File: config.mk
export PLATFORM = ihp-sg13g2
export DESIGN_NAME = mc_datapath
export DESIGN_NICKNAME = d
export VERILOG_FILES = /design/src/rtl/mc_datapath.sv
export SDC_FILE = /design/constraint.sdc
export NUM_CORES = 2
export LEC_CHECK = 0
export ABC_AREA = 0
export BUFFER_PORTS_ARGS = -buffer_cell sg13g2_buf_2
export CAP_MARGIN = 20
export CORE_ASPECT_RATIO = 1.4
export CORE_UTILIZATION = 60
export CTS_BUF_LIST = sg13g2_buf_8
export DETAILED_ROUTE_END_ITERATION = 7
export PLACE_DENSITY = 0.83
export SLEW_MARGIN = 20
export SYNTH_ARGS = -nofsm -noshare
export SYNTH_HDL_FRONTEND = slang
export SYNTH_SLANG_ARGS = --single-unit
File: constraint.sdc
create_clock -name clk -period 27.9 [get_ports clk]
set_input_delay 5.58 -clock clk [delete_from_list [all_inputs] [get_ports clk]]
set_output_delay 5.58 -clock clk [all_outputs]
set_load 0.02 [all_outputs]
File: src/rtl/mc_datapath.sv
// Multi-cycle MIPS datapath: PC/IR/MDR/A/B/ALUOut state, 32x32 register file and ALU,
// stepped by the control word supplied each cycle by the multi-cycle controller.
module mc_datapath (
    input  logic        clk,
    input  logic        reset,
    input  logic        PCWr,
    input  logic        PCWrCond,
    input  logic        IorD,
    input  logic        MemRd,
    input  logic        MemWr,
    input  logic        IRWr,
    input  logic        MemtoReg,
    input  logic        ALUSrcA,
    input  logic        RegWr,
    input  logic        RegDst,
    input  logic [1:0]  PCSrc,
    input  logic [1:0]  ALUOp,
    input  logic [1:0]  ALUSrcB,
    input  logic [31:0] Mem_RData,
    output logic [31:0] Mem_Addr,
    output logic [31:0] Mem_WData,
    output logic        Mem_Rd,
    output logic        Mem_Wr,
    output logic [5:0]  OP_Code,
    output logic        Zero
);

    typedef enum logic [2:0] {
        ALU_ADD,
        ALU_SUB,
        ALU_AND,
        ALU_OR,
        ALU_SLT
    } alu_op_t;

    logic [31:0] r_pc;
    logic [31:0] r_ir;
    logic [31:0] r_mdr;
    logic [31:0] r_a;
    logic [31:0] r_b;
    logic [31:0] r_aluout;
    logic [31:0] r_rf [32];

    logic [4:0]  w_rs;
    logic [4:0]  w_rt;
    logic [4:0]  w_wr_addr;
    logic [31:0] w_wr_data;
    logic [31:0] w_rs_val;
    logic [31:0] w_rt_val;
    logic [31:0] w_se;
    logic [31:0] w_alu_a;
    logic [31:0] w_alu_b;
    logic [31:0] w_alu_res;
    logic [31:0] w_pc_next;
    logic        w_pc_en;
    alu_op_t     w_alu_op;

    assign w_rs      = r_ir[25:21];
    assign w_rt      = r_ir[20:16];
    assign w_wr_addr = RegDst ? r_ir[15:11] : r_ir[20:16];
    assign w_wr_data = MemtoReg ? r_mdr : r_aluout;
    assign w_rs_val  = (w_rs == 5'd0) ? 32'd0 : r_rf[w_rs];
    assign w_rt_val  = (w_rt == 5'd0) ? 32'd0 : r_rf[w_rt];
    assign w_se      = {{16{r_ir[15]}}, r_ir[15:0]};

    assign w_alu_a = ALUSrcA ? r_a : r_pc;

    always_comb begin
        w_alu_b = r_b;
        case (ALUSrcB)
            2'b00: w_alu_b = r_b;
            2'b01: w_alu_b = 32'd4;
            2'b10: w_alu_b = w_se;
            2'b11: w_alu_b = {w_se[29:0], 2'b00};
            default: w_alu_b = r_b;
        endcase
    end

    // Unrecognised funct codes fall back to add rather than a defined trap.
    always_comb begin
        w_alu_op = ALU_ADD;
        case (ALUOp)
            2'b01: w_alu_op = ALU_SUB;
            2'b10: begin
                case (r_ir[5:0])
                    6'b100010: w_alu_op = ALU_SUB;
                    6'b100100: w_alu_op = ALU_AND;
                    6'b100101: w_alu_op = ALU_OR;
                    6'b101010: w_alu_op = ALU_SLT;
                    default:   w_alu_op = ALU_ADD;
                endcase
            end
            default: w_alu_op = ALU_ADD;
        endcase
    end

    always_comb begin
        w_alu_res = w_alu_a + w_alu_b;
        case (w_alu_op)
            ALU_ADD: w_alu_res = w_alu_a + w_alu_b;
            ALU_SUB: w_alu_res = w_alu_a - w_alu_b;
            ALU_AND: w_alu_res = w_alu_a & w_alu_b;
            ALU_OR:  w_alu_res = w_alu_a | w_alu_b;
            ALU_SLT: w_alu_res = ($signed(w_alu_a) < $signed(w_alu_b)) ? 32'd1 : 32'd0;
            default: w_alu_res = w_alu_a + w_alu_b;
        endcase
    end

    always_comb begin
        w_pc_next = w_alu_res;
        case (PCSrc)
            2'b00: w_pc_next = w_alu_res;
            2'b01: w_pc_next = r_aluout;
            2'b10: w_pc_next = {r_pc[31:28], r_ir[25:0], 2'b00};
            2'b11: w_pc_next = w_alu_res;
            default: w_pc_next = w_alu_res;
        endcase
    end

    assign Zero    = (w_alu_res == 32'd0);
    assign w_pc_en = PCWr | (PCWrCond & Zero);

    // A/B read the register file before this edge's write lands: no bypass.
    always_ff @(posedge clk or posedge reset) begin
        if (reset) begin
            r_pc     <= '0;
            r_ir     <= '0;
            r_mdr    <= '0;
            r_a      <= '0;
            r_b      <= '0;
            r_aluout <= '0;
            for (int i = 0; i < 32; i++) begin
                r_rf[i] <= '0;
            end
        end else begin
            if (w_pc_en) begin
                r_pc <= w_pc_next;
            end
            if (IRWr) begin
                r_ir <= Mem_RData;
            end
            r_mdr    <= Mem_RData;
            r_a      <= w_rs_val;
            r_b      <= w_rt_val;
            r_aluout <= w_alu_res;
            if (RegWr && (w_wr_addr != 5'd0)) begin
                r_rf[w_wr_addr] <= w_wr_data;
            end
        end
    end

    assign Mem_Addr  = IorD ? r_aluout : r_pc;
    assign Mem_WData = r_b;
    assign Mem_Rd    = MemRd;
    assign Mem_Wr    = MemWr;
    assign OP_Code   = r_ir[31:26];

endmodule

# Word-level counts from Yosys, hierarchy flattened

Cells that the tools add are included.

Add/subtract/negate cells: 2
Order comparisons: 5
Equal/unequal tests: 16
Multiplexer cells: 21
Bitwise logic cells: 8
Reductions and logical operators: 10

Operators with widths:

| cell                                                                          | count |
|---|---|
| 1024-bit bitwise mux                                                          | 1 |
| 32-bit binary-select mux with 5-bit select                                    | 2 |
| 32-bit two-way mux                                                            | 10 |
| 32-bit one-hot mux with 4 select lines                                        | 2 |
| 32-bit demux with 5-bit select                                                | 1 |
| 32-bit one-hot mux with 3 select lines                                        | 1 |
| 32-bit adder                                                                  | 1 |
| 32-bit bitwise AND                                                            | 1 |
| 32-bit logical NOT                                                            | 1 |
| 32-bit less-than comparator                                                   | 1 |
| 32-bit bitwise OR                                                             | 1 |
| 32-bit subtractor                                                             | 1 |
| 6-bit == test (second input constant)                                         | 4 |
| 6-bit greater-or-equal comparator (second input constant)                     | 3 |
| 5-bit inverter with 6-bit output                                              | 3 |
| 3-bit one-hot mux with 4 select lines                                         | 1 |
| 2-bit == test (second input constant)                                         | 5 |
| 5-bit logical NOT                                                             | 2 |
| 2-bit by 1-bit == test with 1-bit output (second input constant)              | 3 |
| 3-bit by 2-bit == test with 1-bit output (second input constant)              | 2 |
| 6-bit by 1-bit less-than comparator with 1-bit output (second input constant) | 1 |
| 3-bit one-hot mux with 2 select lines                                         | 1 |
| 5-bit two-way mux                                                             | 1 |
| 5-bit nonzero test                                                            | 1 |
| other kinds (10)                                                              | 12 |

Bits in registers: 1,216
Input port bits: 50
Output and inout bits: 73
Word-level logic and storage cells: 101

# Depth between registers and ports, before layout

Depth after elaboration: 9
Mapped depth: 28
Depth with buffers taken out: 17

# Worst setup path before layout

Ideal clock, no wire load.

Kind: input port to output port
From: in ALUSrcB[0]
To: out Zero
Arrival time: 8,260 ps
Data required time: 22,320 ps
Setup slack: 14,060 ps
Stages: 21
Buffers on the path: 7
Cell sequence: buf_16 mux2_2 mux2_1 buf_4 a221oi_1 or4_1 buf_2 nand2_1 buf_2 a221oi_1 buf_4 o21ai_1 buf_2 a221oi_1 mux2_1 or4_1 buf_2 or4_1 or4_1 nor4_2 and3_1

Elaborated cells on any way between the ends: 13
Classes of those cells: 2 x add/sub; 1 x order compare; 3 x eq/ne; 3 x mux; 2 x bitwise; 2 x reduce/logical

RTL lines:

| element                                     | RTL line | text |
|---|---|---|
| start, declared                             | 18       | `input logic [1:0] ALUSrcB,` |
| 2-bit == test, or another cell as far along | 70       | `case (ALUSrcB)` |
| 32-bit one-hot mux with 4 select lines (*)  | 70       |  |
| 32-bit adder, or another cell as far along  | 100, 105 |  |
| 32-bit one-hot mux with 4 select lines (*)  | 99       | `case (w_alu_op)` |
| net w_alu_res[18]                           | 53       | `logic [31:0] w_alu_res;` |
| 32-bit logical NOT (*)                      | 120      | `assign Zero = (w_alu_res == 32'd0);` |
| end, declared                               | 25       | `output logic Zero` |

Mark *: on every way through the listed nets, which the timed path passes. The rest lies on a longest branch.

# Worst setup path after layout

From: in ALUSrcB[0]
To: out Zero

Cells in the longest elaborated chain, start to end: 6
Elaborated cells on any way between the ends: 13
Classes of those cells: 2 x add/sub; 1 x order compare; 3 x eq/ne; 3 x mux; 2 x bitwise; 2 x reduce/logical

Ends and longest elaborated chain:

| element                                     | RTL line | text |
|---|---|---|
| 2-bit == test, or another cell as far along | 70       |  |
| 32-bit one-hot mux with 4 select lines (*)  | 70       |  |
| 32-bit less-than comparator                 | 104      | `ALU_SLT: w_alu_res = ($signed(w_alu_a) < $signed(w_alu_b)) ? 32'd1 : 32'd0;` |
| 1-bit two-way mux                           | 104      |  |
| 32-bit one-hot mux with 4 select lines (*)  | 99       |  |
| 32-bit logical NOT (*)                      | 120      |  |

Every way passes the cells marked *; elsewhere a longest branch is shown, timed or not.

==> metrics.yaml <==
finalWorstPathRequiredPeriod_ps: 15280
htreeDepth: 5
gp_congestion: 0.535
die_h_um: 567
start_util_pct: 60.4
leakagePower_nw: 5510
syn_nets: 6216
die_width_um: 415
nNetsFinal: 6712
dp_slack_ps: 12720
r2r_slack_ps: 22720
whs_path_depth: 2
metal4_length_um: 33800
grt_pass1_wl_um: 415000
cts_hold_buf: 0
synth_seq_cells: 1184
synth.distinct_cells: 43
synth_top_area_share_pct: 47.9
dpl-instance-area_mm2: 0.122
path_cells: "buf_2 > buf_1 > buf_1 > buf_1 > mux2_1 > mux2_1 > buf_1 > xnor2_1 > nor3_1 > and4_1 > a221oi_1 > a21o_1 > or4_1 > nand4_1 > or4_1 > or4_1 > nor4_2 > and3_1 > buf_2"
maxSlewHeadroom_pct: 71.9
status: "complete, but fails checks"
rsz0062_at_grt: "no"
drcViolationCount: 0
yosys_warnings: 1
cts_buffers: 197
taps: 0
crit_fanout: 8
detailed_place_hpwl_um: 217000
synth-main-ff-cell: "dfrbpq_1"
r2r_end: "r_pc[5]$_DFFE_PP0P_"
cp.arrival_ps: 9700
final-instance-count-excl-fill: 6674
synth_area_mm2: 0.121
drv_fanout: 1
period_share_pct: 54.8
cts_tree: "built"
final.setup.tns_ps: 0
synth_area_leaders: "dfrbpq_1, mux4_1, o21ai_1, nand2_1, mux2_1"
max_freq_mhz: 65.5
cts_sinks: 1184
critPathSlowestCell: "a221oi_1"
antenna_found_initial: 1
hold_path_end: "r_rf[916]$_DFFE_PP0P_"
io_pins: 123
p_per_area_mw_per_mm2: 47.3
cts_max_path_buffers: 4
place_inst: 6463
wl_um: 284000
syn_area_per_cell_um2: 19.7
worst_hold_path_type: "reg -> reg"
clock_latency_ps: 490
core.rowCount: 140
viasPerCell: 8.26
clock-skew-final_ps: 26.6
synth_top_cell_by_area: "dfrbpq_1"
end_kind: "output port"
synth_seq_area_share_pct: 47.9
die_area_mm2: 0.235
numPortBuffers: 118
criticalPathCategory: "in -> out"
worstMarginPinSlew_ps: 704
setup_viol: 0
drt_first_pass_iters: 5
via_count: 55100
ant_nets: 0
core-area_mm2: 0.201
cts_resized: 0
r2r_start: "r_ir[3]$_DFFE_PP0P_"
first_global_vias: 51000
root_buffer: "buf_8"
path_common_cell: "buf_1"
fillers: 8908
wl_per_cell_um: 42.5
violations: "fanout limit"
cp.required_ps: 22320
maxCapViolations: 0
drive_gt1_share_pct: 6.00
grt-ovfl-total: 0
grt_max_degree: 17
hold_slack_ps: 295
hold_path_startpoint: "r_rf[916]$_DFFE_PP0P_"
r2r_cells: 18
dr.first_iter.drc_count: 5531
hold_violations: 0
cp-start-kind: "primary input"
clk_pin_slew_worst_paths_ps: 30
slowest_delay_ps: 480
metal3WireLength_um: 114000
final_cell_area_mm2: 0.127
postCtsSetupBuffers: 0
setup_ws_ps: 12620
syn2layout_area_growth_pct: 4.96
ir_drop_uv: 1360
synthCells: 6166
finalMaxSlewViolations: 0
drt-metal2-wl_um: 136000
grt_util_all_layers_pct: 15.1
==> Yosys cell counts (21+ instances only) <==
cell and instances:
a221oi_1 35, and2_1 33, nand2b_1 47, buf_1 642, inv_1 104, xnor2_1 41
buf_2 53, nor2_1 312, a22oi_1 100, a21oi_1 352, buf_8 26, a21o_1 59
o21ai_1 981, nand3_1 54, mux2_2 39, mux4_1 576, nor2b_1 90, mux2_1 260
buf_4 34, dfrbpq_1 1184, nand2_1 960, nand4_1 21, nor3_1 40
==> cell families (layout without fill, tap and decap cells) <==
kind of cell	count (synthesis)	count (layout)	synth area share (%)
compound gates	1538	1538	12.0
xor+xnor	50	50	0.599
buf+inv	876	1382	6.17
simple gates	1643	1643	10.7
other cells	0	2	0
flops	1184	1184	47.9
mux	875	875	22.6
==> sequential cells by signal, indices dropped and copies added, names as in the netlist <==
name       cells
r_pc          32
r_ir          32
r_aluout      32
Mem_WData     32
r_rf         992
r_mdr         32
r_a           32
==> power breakdown <==
part	switching (mW)	internal (mW)
Clock	0.440	0.552
Combinational	0.798	0.749
Sequential	0.341	3.14
Total	1.58	4.44
==> layout make-up <==
type | instances | area [um^2] | area share, %
inverter | 107 | 595 | 0.468
sequential | 1184 | 58000 | 45.6
antenna | 2 | 10.9 | 0.00856
multi-input combinational | 4106 | 55700 | 43.8
timing repair buffer | 1066 | 7950 | 6.25
clock buffer | 209 | 4930 | 3.88
==> layer usage <==
layer   share of wire [%]  vias to the layer above  GRT usage [%]
Metal5               0.17                        -         0.0130
Metal4                 12                      103           2.63
Metal3                 40                     3822           21.3
Metal2                 48                    26600           38.4
Metal1                  -                    24600              -
==> placed cells by master (no fill, tap or decap), types with 59 or more instances in the layout <==
master / count
nand2_1: 960
a21oi_1: 352
buf_2: 118
a22oi_1: 100
buf_1: 948
nor2b_1: 90
nor2_1: 312
buf_8: 209
dfrbpq_1: 1184
o21ai_1: 981
a21o_1: 59
inv_1: 104
mux2_1: 260
mux4_1: 576
==> critical path, delay by kind of cell <==
kind / cells / cell delay, ps
AOI/OAI and AO/OA: 2 / 740
xor gates and xnor gates: 1 / 260
buffers and inverters: 6 / 1040
muxes: 2 / 390
and+or+nand+nor: 8 / 1690
==> worst max-delay path by stage <==
| stage | start | end | slack (ps) |
|---|---|---|---|
| global route | ALUSrcB[0] | Zero | 12390 |
| CTS | ALUSrcB[0] | Zero | 12730 |
| detailed placement | ALUSrcB[0] | Zero | 12720 |
| global placement | ALUSrcB[0] | Zero | 12870 |
| floorplan | reset | Mem_WData[0]$_DFF_PP0_ | 2300 |
| finish | ALUSrcB[0] | Zero | 12620 |
==> per-stage QoR <==
stage,power [mW],util [%]
2_1_floorplan,4.77,-
3_3_place_gp,4.89,60.9
3_5_place_dp,4.98,60.9
4_1_cts,5.96,63.4
5_1_grt,6.22,63.4
6_report,6.02,63.4
No activity file was read; power rests on OpenSTA's default activity.
